## config.mk

```make
export PLATFORM = asap7
export DESIGN_NAME = demux_deser_flat
export DESIGN_NICKNAME = d
export VERILOG_FILES = /design/src/rtl/demux_pkg.sv /design/src/rtl/demux_deser_if.sv /design/src/rtl/rr_arb4.sv /design/src/rtl/demux_deser.sv /design/src/flat_wrapper.sv
export SDC_FILE = /design/constraint.sdc
export NUM_CORES = 1
export LEC_CHECK = 0
export ABC_AREA = 1
export BUFFER_PORTS_ARGS = -buffer_cell BUFx2_ASAP7_75t_R
export CAP_MARGIN = 20
export CORE_ASPECT_RATIO = 1.2
export CORE_MARGIN = 1.2
export CORE_UTILIZATION = 45
export CORNER = TC
export DETAILED_ROUTE_END_ITERATION = 6
export SYNTH_ARGS = -nofsm -noshare
export SYNTH_HDL_FRONTEND = slang
export SYNTH_SLANG_ARGS = --single-unit
```

## constraint.sdc

```tcl
# times in ps, capacitances in fF
create_clock -name clk -period 510 [get_ports clk]
set_input_delay 0 -clock clk [delete_from_list [all_inputs] [get_ports clk]]
set_output_delay 0 -clock clk [all_outputs]
set_load 1 [all_outputs]
```

## src/rtl/demux_pkg.sv

```systemverilog
// Shared constants and types for the demux deserializer slice.
package demux_pkg;
   localparam int NCH   = 4;
   localparam int SEL_W = 2;
   localparam int W_DEF = 8;

   typedef enum logic {
      EMPTY = 1'b0,
      FULL  = 1'b1
   } ostate_t;
endpackage

```

## src/rtl/demux_deser_if.sv

```systemverilog
// Serial-in / word-out bus between the upstream 1-to-4 demux and the deserializer.
interface demux_deser_if
   import demux_pkg::*;
#(
   parameter int W = W_DEF
);
   logic [SEL_W-1:0] s;
   logic [NCH-1:0]   y;
   logic             bit_vld;
   logic             out_rdy;
   logic             clr;
   logic             out_vld;
   logic [SEL_W-1:0] out_ch;
   logic [W-1:0]     out_data;
   logic [NCH-1:0]   ovf;
   logic             err;

   modport master (
      output s, y, bit_vld, out_rdy, clr,
      input  out_vld, out_ch, out_data, ovf, err
   );

   modport slave (
      input  s, y, bit_vld, out_rdy, clr,
      output out_vld, out_ch, out_data, ovf, err
   );
endinterface

```

## src/rtl/rr_arb4.sv

```systemverilog
// Four-way round-robin arbiter: the channel after the last grant has top priority.
module rr_arb4
   import demux_pkg::*;
(
   input  logic             clk,
   input  logic             rst_n,
   input  logic [NCH-1:0]   req,
   input  logic             upd,
   output logic [SEL_W-1:0] gnt,
   output logic             gnt_vld
);
   logic [SEL_W-1:0] ptr;
   logic [SEL_W-1:0] idx;

   // Scan from ptr upwards (wrapping); descending loop lets the nearest requester win.
   always_comb begin
      gnt     = '0;
      gnt_vld = 1'b0;
      idx     = '0;
      for (int i = NCH - 1; i >= 0; i--) begin
         idx = ptr + SEL_W'(i);
         if (req[idx]) begin
            gnt     = idx;
            gnt_vld = 1'b1;
         end
      end
   end

   // Advance the priority pointer past the channel just granted.
   always_ff @(posedge clk or negedge rst_n) begin
      if (!rst_n) begin
         ptr <= '0;
      end else if (upd && gnt_vld) begin
         ptr <= gnt + SEL_W'(1);
      end
   end
endmodule

```

## src/rtl/demux_deser.sv

```systemverilog
// Per-channel serial-to-parallel assembly behind a 1-to-4 demux, with a
// one-word hold per channel and a round-robin arbitrated output register.
module demux_deser
   import demux_pkg::*;
#(
   parameter int W = W_DEF
)(
   input  logic clk,
   input  logic rst_n,
   demux_deser_if.slave bus
);
   localparam int CW = $clog2(W);

   logic [W-1:0]     sr   [NCH];
   logic [CW-1:0]    cnt  [NCH];
   logic [W-1:0]     hold [NCH];
   logic [NCH-1:0]   hold_full;
   ostate_t          state;
   logic [SEL_W-1:0] out_ch;
   logic [W-1:0]     out_data;
   logic [NCH-1:0]   ovf;
   logic             err;

   logic [NCH-1:0]   sel_oh;
   logic [NCH-1:0]   drain_oh;
   logic [NCH-1:0]   ovf_set;
   logic             bit_in;
   logic             stray;
   logic             word_done;
   logic [W-1:0]     new_word;
   logic             load;
   logic [SEL_W-1:0] gnt;
   logic             gnt_vld;

   // Decode the current bit, the completed word and which hold gets drained this edge.
   always_comb begin
      sel_oh            = '0;
      sel_oh[bus.s]     = 1'b1;
      bit_in            = bus.y[bus.s];
      stray             = bus.bit_vld && (|(bus.y & ~sel_oh));
      word_done         = bus.bit_vld && (cnt[bus.s] == CW'(W - 1));
      new_word          = {sr[bus.s][W-2:0], bit_in};
      load              = (state == EMPTY) || bus.out_rdy;
      drain_oh          = '0;
      if (load && gnt_vld) drain_oh[gnt] = 1'b1;
      ovf_set           = '0;
      if (word_done && hold_full[bus.s] && !drain_oh[bus.s]) ovf_set = sel_oh;
   end

   rr_arb4 u_arb (
      .clk     (clk),
      .rst_n   (rst_n),
      .req     (hold_full),
      .upd     (load),
      .gnt     (gnt),
      .gnt_vld (gnt_vld)
   );

   // Shift the selected channel's bit in; a completed word moves to hold unless hold stays occupied.
   always_ff @(posedge clk or negedge rst_n) begin
      if (!rst_n) begin
         for (int c = 0; c < NCH; c++) begin
            sr[c]   <= '0;
            cnt[c]  <= '0;
            hold[c] <= '0;
         end
         hold_full <= '0;
      end else begin
         hold_full <= hold_full & ~drain_oh;
         if (bus.bit_vld) begin
            sr[bus.s] <= new_word;
            if (word_done) begin
               cnt[bus.s] <= '0;
               if (!hold_full[bus.s] || drain_oh[bus.s]) begin
                  hold[bus.s]      <= new_word;
                  hold_full[bus.s] <= 1'b1;
               end
            end else begin
               cnt[bus.s] <= cnt[bus.s] + CW'(1);
            end
         end
      end
   end

   // Sticky flags: clear first, so a set on the same edge still lands.
   always_ff @(posedge clk or negedge rst_n) begin
      if (!rst_n) begin
         ovf <= '0;
         err <= 1'b0;
      end else begin
         ovf <= (bus.clr ? '0 : ovf) | ovf_set;
         err <= (bus.clr ? 1'b0 : err) | stray;
      end
   end

   // Output FSM: reload whenever empty or the current word is taken.
   always_ff @(posedge clk or negedge rst_n) begin
      if (!rst_n) begin
         state    <= EMPTY;
         out_ch   <= '0;
         out_data <= '0;
      end else if (load) begin
         if (gnt_vld) begin
            state    <= FULL;
            out_ch   <= gnt;
            out_data <= hold[gnt];
         end else begin
            state    <= EMPTY;
         end
      end
   end

   assign bus.out_vld  = (state == FULL);
   assign bus.out_ch   = out_ch;
   assign bus.out_data = out_data;
   assign bus.ovf      = ovf;
   assign bus.err      = err;
endmodule

```

## src/flat_wrapper.sv

```systemverilog
// flat-port wrapper written by rule: the top's interface ports become plain ports
module demux_deser_flat import demux_pkg::*;
#(
   parameter int W = W_DEF
)
  (clk, rst_n, bus_s, bus_y, bus_bit_vld, bus_out_rdy, bus_clr, bus_out_vld, bus_out_ch, bus_out_data, bus_ovf, bus_err);
  demux_deser_if #(.W(W)) bus_i ();
  input  logic clk;
  input  logic rst_n;
  input wire logic [$bits(bus_i.s)-1:0] bus_s;
  input wire logic [$bits(bus_i.y)-1:0] bus_y;
  input wire logic [$bits(bus_i.bit_vld)-1:0] bus_bit_vld;
  input wire logic [$bits(bus_i.out_rdy)-1:0] bus_out_rdy;
  input wire logic [$bits(bus_i.clr)-1:0] bus_clr;
  output wire logic [$bits(bus_i.out_vld)-1:0] bus_out_vld;
  output wire logic [$bits(bus_i.out_ch)-1:0] bus_out_ch;
  output wire logic [$bits(bus_i.out_data)-1:0] bus_out_data;
  output wire logic [$bits(bus_i.ovf)-1:0] bus_ovf;
  output wire logic [$bits(bus_i.err)-1:0] bus_err;
  assign bus_i.s = bus_s;
  assign bus_i.y = bus_y;
  assign bus_i.bit_vld = bus_bit_vld;
  assign bus_i.out_rdy = bus_out_rdy;
  assign bus_i.clr = bus_clr;
  assign bus_out_vld = bus_i.out_vld;
  assign bus_out_ch = bus_i.out_ch;
  assign bus_out_data = bus_i.out_data;
  assign bus_ovf = bus_i.ovf;
  assign bus_err = bus_i.err;
  demux_deser #(.W(W)) u_core (.clk(clk), .rst_n(rst_n), .bus(bus_i));
endmodule
```

==> impl_metrics.py, run 1 <==
metrics = {
    "routing": {
        "vias": 5357,
        "first_pass_iters": 3,
        "post-route-drc-count": 0,
        "antenna_left": 0,
        "wirelength_mm": 1.64,
        "wl_m3_um": 873,
        "vias_per_cell": 6.49,
        "wl_per_cell_um": 1.98,
        "wl_m2_um": 643,
        "drt_iter0_markers": 89,
        "wl_m4_um": 91,
    },
    "die": {
        "die_w_um": 14.9,
        "core_sq_um": 185,
        "io_pins": 27,
        "dieArea_sq_um": 260,
        "die_y_um": 17.4,
        "initial_utilization_pct": 45.7,
        "num_rows": 55,
    },
    "pwr": {
        "pwr-share-clk_pct": 12.4,
        "power_density_nw_per_um2": 11100,
        "switching_share_pct": 45.1,
        "pwr-share-comb_pct": 55.0,
        "p_sw_w": 0.000470,
        "leakagePower_nw": 59.9,
        "pwr-share-seq_pct": 32.7,
        "vdd_ir_drop_max_mv": 3.43,
        "internal-power_w": 0.000571,
        "p_total_w": 0.00104,
    },
    "clocking": {
        "cts-root-buf": "BUFx4",
        "path_clk_slew_ps": 29,
        "cts_buffers": 9,
        "htree_levels": 3,
        "clock_path_buffers": 2,
        "clock_latency_ps": 67,
        "clock-sinks": 94,
        "cts_tree": "done",
    },
    "timing": {
        "setup_viol": 0,
        "rsz0062_at_grt": "false",
        "final.setup.tns_ps": 0,
        "fmax_mhz": 2150,
        "skew_ps": 5.23,
        "slew_violations": 0,
        "max_slew_margin_pct": 39.4,
        "hold_ws_ps": 5.36,
        "period_minus_slack_ps": 465,
        "min_period_over_period_pct": 91.1,
        "hold_viol": 0,
        "tightest_slew_ps": 194,
    },
    "yosys": {
        "ys_seq_area_share_pct": 42.1,
        "synth.top_cell.area_share_pct": 42.1,
        "synth_top_cell_by_area": "DFFASRHQNx1",
        "synth_commonest_cells": "DFFASRHQNx1, INVx1, AO21x1, NOR2x1, OAI21x1",
        "synth_cell_type_count": 33,
        "synthArstFlopShare_pct": 100,
        "synth_warnings": 1,
        "synthesis.area_sq_um": 84.7,
        "ys_ff_latch": 94,
        "synth_cells": 584,
        "synth_flop_cell": "DFFASRHQNx1",
        "ys_top_cells_by_area": "DFFASRHQNx1, OAI21x1, AO21x1, NAND3x1, NOR2x1",
        "yosysMostFrequentCell": "DFFASRHQNx1",
        "postSynthAreaPerCell_sq_um": 0.145,
    },
    "setup_path": {
        "startpoint_type": "flop",
        "worstPathRequired_ps": 558,
        "critPathArrivalTime_ps": 513,
        "crit_type": "flop to flop",
        "worstPathMaxFanout": 16,
        "crit_path_end_kind": "flop",
    },
    "cells_and_area": {
        "num_antenna_cells": 0,
        "drive_gt1_share_pct": 21.9,
        "area_growth_pct": 11.2,
        "fin_nets": 723,
        "fin_util_pct": 50.9,
    },
    "global_routing": {
        "grt_usage_pct": 7.92,
        "grt_pass1_wl_mm": 2.64,
        "grt.overflow.total": 0,
        "grt_start_max_net_pins": 64,
        "grt_pass1_vias": 5189,
    },
    "placed_design": {
        "hpwl_mm": 1.12,
        "port_buffers": 26,
        "place_congestion": 0.528,
    },
    "flow_run": {
        "maxCapViolations": 0,
    },
    "status": {
        "outcome": "finished clean",
    },
    "hold_path": {
        "hp-class": "input port to flop",
    },
}
-- layout by cell type, fill, tap and decap left out, types with 2 or more instances in the layout --
master,synthesis,final
INVx2,4,4
OA22x2,11,11
AO22x1,5,5
INVx4,0,2
NOR2x1,56,56
OAI22x1,10,10
OR3x1,2,2
DFFASRHQNx1,94,94
AO221x1,7,7
AOI22x1,2,2
BUFx4,0,9
BUFx2,17,44
INVx5,1,2
BUFx6f,3,2
AND2x2,13,13
XOR2x2,5,5
OA21x2,8,8
XNOR2x2,2,2
AO21x1,63,63
BUFx3,3,10
NAND2x1,39,39
TIEHIx1,1,94
NAND3x1,32,32
BUFx10,0,2
INVx1,88,88
NOR2x2,10,10
OAI21x1,49,49
AND3x1,6,6
AOI21x1,11,11
INVx3,3,4
NAND2x2,26,26
-- flip-flops by register name, indices dropped and copies added, names as in the netlist --
register             flops
u_core.u_arb.ptr         2
u_core.hold_full         4
u_core.bus.out_ch        2
u_core.bus.out_vld       1
u_core.hold             32
u_core.bus.err           1
u_core.cnt              12
u_core.bus.ovf           4
u_core.bus.out_data      8
u_core.sr               28
-- power groups by stage --
stage          Combinational (W)  Sequential (W)  Clock, W
3_3_place_gp            0.000565        0.000346         0
6_report                0.000572        0.000340  0.000129
3_5_place_dp            0.000569        0.000347         0
4_1_cts                 0.000574        0.000341  0.000130
5_1_grt                 0.000602        0.000345  0.000138
2_1_floorplan           0.000527        0.000335         0
-- final timing paths --
path                                     startpoint         endpoint  slack (ps)  depth (start not counted)
worst max-delay path            u_core.u_arb.ptr[0]   u_core.hold[0]          45                         13
worst min-delay path                    bus_bit_vld    u_core.cnt[1]           5                          5
worst max register to register  u_core.u_arb.ptr[0]   u_core.hold[0]          45                         13
worst min register to register        u_core.cnt[1]    u_core.cnt[1]          57                          1
max in group asynchronous                     rst_n     u_core.sr[1]         442                          6
min in group asynchronous                     rst_n  u_core.hold[18]          13                          6
-- worst max-delay path: stages (launching register included) --
cell	delay (ps)
DFFASRHQNx1	105
BUFx3	46
XNOR2x2	36
OAI21x1	17
OAI21x1	32
NOR2x2	27
NOR2x2	20
INVx2	21
OAI21x1	18
NAND2x1	12
OAI21x1	18
BUFx3	50
NAND3x1	24
NAND2x2	14
-- logic make-up (layout without fill, tap and decap cells) --
kind of cell / count (synthesis) / after routing / share of synthesized area [%]
AO/OA/AOI/OAI: 167 / 167 / 21.9
XOR/XNOR: 7 / 7 / 1.33
buffers and inverters: 130 / 169 / 10.0
flip-flops: 94 / 94 / 42.1
other: 1 / 94 / 0.0517
AND/OR/NAND/NOR: 185 / 185 / 24.6
-- metrics by stage --
| step | worst slack (ps) | std cells | cell area (sq um) |
|---|---|---|---|
| after floorplan | 123 | 677 | 88.7 |
| after global placement | 55.1 | 791 | 91.0 |
| after detailed placement | 49.1 | 791 | 91.0 |
| after CTS | 45.1 | 826 | 94.2 |
| after global routing | 24.3 | 826 | 94.2 |
| final | 45.4 | 826 | 94.2 |
-- metal layers --
| metal | vias up | part of all wire, % | global-route usage (%) |
|---|---|---|---|
| M1 | 2036 | - | - |
| M2 | 3066 | 39 | 17.8 |
| M3 | 227 | 53 | 17.3 |
| M4 | 28 | 5.6 | 1.33 |
| M5 | 0 | 1.7 | 1.86 |
| M6 | 0 | 0 | 0 |
| M7 | - | 0 | 0 |
-- final cells by class --
| type | count | area, sq um |
|---|---|---|
| fillers | 947 | 91.0 |
| flip-flops and latches | 94 | 35.6 |
| clock buffers | 11 | 1.33 |
| repair buffers | 57 | 4.55 |
| multi-input cells | 359 | 40.5 |
| tie cells | 94 | 4.11 |
| inverters | 97 | 4.52 |
| clock inverters | 4 | 0.350 |
| well taps | 110 | 3.21 |
-- repair_timing --
action                    4_1_cts  5_1_grt
hold buffers                   20        0
hold endpoints to repair       79        0
setup buffers                   0        0
Note: power is estimated with default switching activity, not from simulation.
==> inputs of run 2 (changes only) <==
==> constraint.sdc (replaced) <==
# times in ps, capacitances in fF
create_clock -name clk -period 510 [get_ports clk]
set_input_delay 51 -clock clk [delete_from_list [all_inputs] [get_ports clk]]
set_output_delay 51 -clock clk [all_outputs]
set_load 1 [all_outputs]
==> run 2 against run 1 <==
Clock skew down 0.38 ps. Largest cell class unchanged. Count of clock-buffer cells in the layout down 1. Highest routed layer unchanged. Sequential cell count unchanged. Global-route usage about the same. Via count down 1.8%. Clock power down 4%. Utilization down 0.44 points. Total power down 0.81%. Cell area down 0.87%. Maximum frequency down 0.53%. Worst hold slack better by 2.0 ps. Critical endpoint is now u_core.hold[23]. Largest power group unchanged. Setup slack worse by 2.5 ps.
==> impl_metrics.py, run 2 (synthesis gave the netlist of run 1 again) <==
metrics = {
    "status": {
        "outcome": "finished clean",
    },
    "cells_and_area": {
        "num_antenna_cells": 0,
        "fin_nets": 706,
        "fin_util_pct": 50.4,
        "fillers": 953,
        "drive_gt1_share_pct": 20.1,
        "final_cells": 810,
        "top_register": "u_core.hold",
        "largest_register_ffs": 32,
        "area_growth_pct": 10.3,
        "reg_top3": "u_core.hold: 32 flops, u_core.sr: 28 flops, u_core.cnt: 12 flops",
        "final_cell_mix": "DFFASRHQNx1, TIEHIx1, INVx1",
    },
    "setup_path": {
        "max_stage_delay_ps": 105,
        "startpoint_type": "flop",
        "rrSetupSlack_ps": 43,
        "crit_path_end_kind": "flop",
        "worstPathMaxFanout": 23,
        "rr_endpoint": "u_core.hold[23]",
        "crit-reg2reg-launch": "u_core.u_arb.ptr[0]",
        "worstPathRequired_ps": 559,
        "worst_path_most_repeated_cell": "OAI21x1",
        "cp_slowest_cell": "DFFASRHQNx1",
        "reg2reg_depth": 13,
        "crit_type": "flop to flop",
        "worstPathCellList": "BUFx3 > XNOR2x2 > OAI21x1 > OAI21x1 > NOR2x2 > NOR2x2 > INVx2 > OAI21x1 > NAND2x1 > OAI21x1 > BUFx6f > NAND3x1 > NAND2x2",
        "critPathArrivalTime_ps": 516,
    },
    "clocking": {
        "clock_latency_ps": 67,
        "cts_tree": "done",
        "htree_levels": 3,
        "cts-root-buf": "BUFx4",
        "clock_path_buffers": 2,
        "postCtsSetupBuffers": 0,
        "clock-sinks": 94,
        "cts_buffers": 9,
        "path_clk_slew_ps": 30,
    },
    "placed_design": {
        "place_inst": 791,
        "place_congestion": 0.523,
        "hpwl_mm": 1.13,
        "dp_slack_ps": 51.7,
        "port_buffers": 26,
    },
    "flow_run": {
        "maxCapViolations": 0,
    },
    "global_routing": {
        "grt_start_max_net_pins": 75,
        "grt_pass1_vias": 5091,
        "grt_most_used_layer": "M2",
        "grtUsagem4_pct": 1.38,
        "grt_usage_pct": 7.88,
        "m3_usage_pct": 16.7,
        "grt.overflow.total": 0,
        "grt_pass1_wl_mm": 2.63,
        "use_m2_pct": 18.2,
    },
    "timing": {
        "tightest_slew_ps": 190,
        "slew_violations": 0,
        "min_period_over_period_pct": 91.6,
        "hold_ws_ps": 7.38,
        "worst_slack_ps": 42.9,
        "final.setup.tns_ps": 0,
        "setup_viol": 0,
        "fmax_mhz": 2140,
        "max_slew_margin_pct": 40.6,
        "skew_ps": 4.86,
        "hold_viol": 0,
        "period_minus_slack_ps": 467,
        "rsz0062_at_grt": "false",
    },
    "die": {
        "initial_utilization_pct": 45.7,
        "num_rows": 55,
        "io_pins": 27,
        "die_y_um": 17.4,
        "core_sq_um": 185,
        "die_w_um": 14.9,
        "dieArea_sq_um": 260,
    },
    "routing": {
        "vias_per_cell": 6.50,
        "vias": 5263,
        "post-route-drc-count": 0,
        "antenna_left": 0,
        "wl_per_cell_um": 1.99,
        "wirelength_mm": 1.61,
        "drt_iter0_markers": 113,
        "first_pass_iters": 4,
    },
    "pwr": {
        "vdd_ir_drop_max_mv": 2.58,
        "leakagePower_nw": 59.0,
        "power_density_nw_per_um2": 11100,
    },
    "hold_path": {
        "hp-class": "input port to async pin",
    },
}
[run 2: cell types whose count changed in the layout (fill, tap and decap cells not counted), sizes merged]
cell | before | now
BUF | 68 | 50
CKINVDC | 0 | 1
INV | 101 | 102
[run 2: layer usage]
metal / wire length [um] / vias to the layer above
M7: 0 / -
M6: 0 / 0
M5: 28 / 0
M4: 97 / 27
M3: 840 / 210
M2: 645 / 3023
M1: - / 2003
[run 2: area by class of cell]
| type | count | area (sq um) | area share, % |
|---|---|---|---|
| multi-input combinational | 359 | 40.5 | 43.4 |
| sequential | 94 | 35.6 | 38.2 |
| inverter | 97 | 4.52 | 4.84 |
| tie | 94 | 4.11 | 4.40 |
| timing repair buffer | 40 | 3.57 | 3.83 |
| tap | 110 | 3.21 | 3.43 |
| clock buffer | 10 | 1.09 | 1.17 |
| clock inverter | 6 | 0.744 | 0.796 |
[run 2: critical path: cells and delay by family (launching register included)]
family / cells / cell delay [ps]
AO/OA/AOI/OAI: 4 / 87
XOR/XNOR: 1 / 36
buffers and inverters: 3 / 103
flip-flops: 1 / 105
AND/OR/NAND/NOR: 5 / 100
[run 2: what timing repair did]
item | 4_1_cts | 5_1_grt
hold endpoints to repair | 1 | 32
setup endpoints to repair | 0 | 0
resized for setup | 0 | 0
hold buffers | 1 | 1
[run 2: worst max path at each step]
stage,from,to,slack [ps],depth (start not counted)
after CTS,u_core.u_arb.ptr[0],u_core.hold[30],47,13
after floorplan,u_core.u_arb.ptr[0],u_core.hold[3],123,16
final,u_core.u_arb.ptr[0],u_core.hold[23],43,13
after global placement,u_core.u_arb.ptr[0],u_core.hold[2],56,13
after detailed placement,u_core.u_arb.ptr[0],u_core.hold[23],52,13
after global routing,u_core.u_arb.ptr[0],u_core.hold[23],26,13
[run 2: where the power goes]
part	leakage, nW	internal, W	total [W]	switching, W
logic	42.0	0.000228	0.000568	0.000340
registers	15.0	0.000289	0.000341	0.0000519
clock network	1.94	0.0000449	0.000124	0.0000793
[run 2: metrics by stage]
stage	total power, W	area, sq um
2_1_floorplan	0.000862	88.7
3_3_place_gp	0.000911	91.0
3_5_place_dp	0.000917	91.0
4_1_cts	0.00104	92.9
5_1_grt	0.00108	93.4
6_report	0.00103	93.4
==> inputs of run 3 (changes only) <==
- REMOVE_ABC_BUFFERS: not set -> 1
- clock period: 510 -> 436 ps (I/O delays scaled with it)
==> run 3 against run 2 <==
Cell area grew 1.1%. Clock power grew 40%. Die area is the same. Sequential share of layout area shrank 0.43 points. Clock skew grew 0.11 ps. Global-route usage shrank 0.21 points. Via count shrank 0.40%. Setup slack lost 22 ps. Critical path depth grew 1. Total power grew 20%. Count of clock-buffer cells in the layout grew 4. Wire length shrank 2.2%. Critical endpoint is now u_core.hold[1]. Highest routed layer unchanged.
==> impl_metrics.py, run 3 (synthesis gave the netlist of run 1 again) <==
metrics = {
    "timing": {
        "period_minus_slack_ps": 415,
        "worst_slack_ps": 21.3,
        "rsz0062_at_grt": "false",
        "fmax_mhz": 2410,
        "min_period_over_period_pct": 95.1,
        "tightest_slew_ps": 183,
        "skew_ps": 4.97,
        "setup_viol": 0,
        "max_slew_margin_pct": 42.7,
        "slew_violations": 0,
        "hold_viol": 0,
    },
    "placed_design": {
        "port_buffers": 26,
        "place_congestion": 0.524,
        "dp_slack_ps": 22.8,
        "hpwl_mm": 1.13,
    },
    "pwr": {
        "vdd_ir_drop_max_mv": 3.45,
        "power_density_nw_per_um2": 13200,
        "leakagePower_nw": 61.2,
    },
    "hold_path": {
        "hp-class": "input port to async pin",
    },
    "routing": {
        "post-route-drc-count": 0,
        "antenna_left": 0,
        "first_pass_iters": 6,
        "vias": 5242,
        "wl_per_cell_um": 1.93,
        "drt_iter0_markers": 138,
        "vias_per_cell": 6.41,
        "wirelength_mm": 1.58,
    },
    "global_routing": {
        "use_m2_pct": 17.4,
        "grt_most_used_layer": "M2",
        "grt_usage_pct": 7.66,
        "grtUsagem4_pct": 1.56,
        "grt.overflow.total": 0,
        "grt_pass1_vias": 4895,
        "grt_pass1_wl_mm": 2.53,
        "grt_start_max_net_pins": 55,
        "m3_usage_pct": 16.2,
    },
    "cells_and_area": {
        "top_register": "u_core.hold",
        "reg_top3": "u_core.hold: 32 flops, u_core.sr: 28 flops, u_core.cnt: 12 flops",
        "fillers": 986,
        "seq_area_sq_um": 35.6,
        "fin_nets": 714,
        "fin_util_pct": 51.0,
        "area_growth_pct": 11.5,
        "num_antenna_cells": 0,
        "final_cell_mix": "DFFASRHQNx1, TIEHIx1, INVx1",
        "multiInputGateArea_sq_um": 40.5,
        "largest_register_ffs": 32,
        "drive_gt1_share_pct": 21.0,
    },
    "status": {
        "outcome": "finished clean",
    },
    "setup_path": {
        "crit-reg2reg-launch": "u_core.u_arb.ptr[0]",
        "critPathArrivalTime_ps": 464,
        "worst_path_most_repeated_cell": "OAI21x1",
        "crit_buf_inv": 3,
        "crit_path_end_kind": "flop",
        "startpoint_type": "flop",
        "max_stage_delay_ps": 64,
        "worstPathRequired_ps": 485,
        "startpoint": "u_core.u_arb.ptr[0]",
        "cp_top_family": "simple AND/OR/NAND/NOR gates",
        "worstPathCellList": "BUFx6f > NOR2x1 > NOR2x2 > NOR2x1 > OAI21x1 > BUFx3 > NOR3x2 > OAI21x1 > NAND2x1 > NAND2x1 > OAI21x1 > BUFx8 > NAND3x1 > NAND2x2",
        "crit_type": "flop to flop",
        "worstPathMaxFanout": 21,
        "cp_slowest_cell": "DFFASRHQNx1",
    },
    "die": {
        "io_pins": 27,
        "initial_utilization_pct": 45.7,
        "die_y_um": 17.4,
        "core_sq_um": 185,
        "dieArea_sq_um": 260,
        "die_w_um": 14.9,
        "num_rows": 55,
    },
    "clocking": {
        "cts-root-buf": "BUFx4",
        "clock_latency_ps": 67,
        "path_clk_slew_ps": 30,
        "clock_path_buffers": 2,
        "cts_buffers": 9,
        "cts_tree": "done",
        "clock-sinks": 94,
        "htree_levels": 3,
    },
    "flow_run": {
        "maxCapViolations": 0,
    },
}
run 3: changes by cell type in the layout (fill, tap and decap cells not counted), sizes merged:
cell and delta:
BUF +12, INV -4
run 3: layout make-up:
class	instances	area share (%)
clock inverters	2	0.432
multi-input cells	359	42.9
well taps	110	3.40
clock buffers	14	1.99
flip-flops and latches	94	37.7
tie cells	94	4.35
inverters	97	4.79
repair buffers	48	4.43
run 3: repair_timing:
action                                  CTS  global route
endpoints found under the setup margin    0             8
hold buffers                              2             0
setup buffers                             0             1
resized for setup                         0             1
hold endpoints to repair                 44             0
run 3: worst register-to-register path: cells and delay by family, from the launching register on:
kind / cells / stage delay (ps)
and+or+nand+nor: 8 / 168
buffers and inverters: 3 / 101
DFF: 1 / 64
AOI/OAI and AO/OA: 3 / 64
run 3: final timing paths:
path,endpoint,slack (ps),depth (start not counted)
worst min-delay path,u_core.bus.out_data[4],3,2
worst max-delay path,u_core.hold[1],21,14
worst min register to register,u_core.bus.ovf[1],57,1
max in group asynchronous,u_core.sr[13],318,3
worst max register to register,u_core.hold[1],21,14
min in group clk,u_core.bus.ovf[2],9,3
run 3: power breakdown:
part           switching [W]  internal [W]
Sequential         0.0000540      0.000338
Clock              0.0000887     0.0000841
Combinational       0.000405      0.000275
Total               0.000547      0.000697
run 3: stage by stage:
| step | hold WS, ps | std cells | TNS (ps) | total power (W) | cell area (sq um) |
|---|---|---|---|---|---|
| after floorplan | 22.4 | 644 | -6865 | 0.000957 | 84.8 |
| after detailed placement | 58.1 | 799 | 0 | 0.00108 | 91.9 |
| final | 3.21 | 818 | 0 | 0.00124 | 94.4 |
| after global routing | 3.87 | 818 | 0 | 0.00130 | 94.4 |
| after global placement | 57.7 | 799 | 0 | 0.00108 | 91.9 |
| after CTS | 5.27 | 817 | 0 | 0.00125 | 94.3 |
run 3: layer usage:
layer	part of all wire [%]	routed length, um
M2	40	631
M3	52	824
M4	5.8	92
M5	1.8	28
M6	0	0
M7	0	0
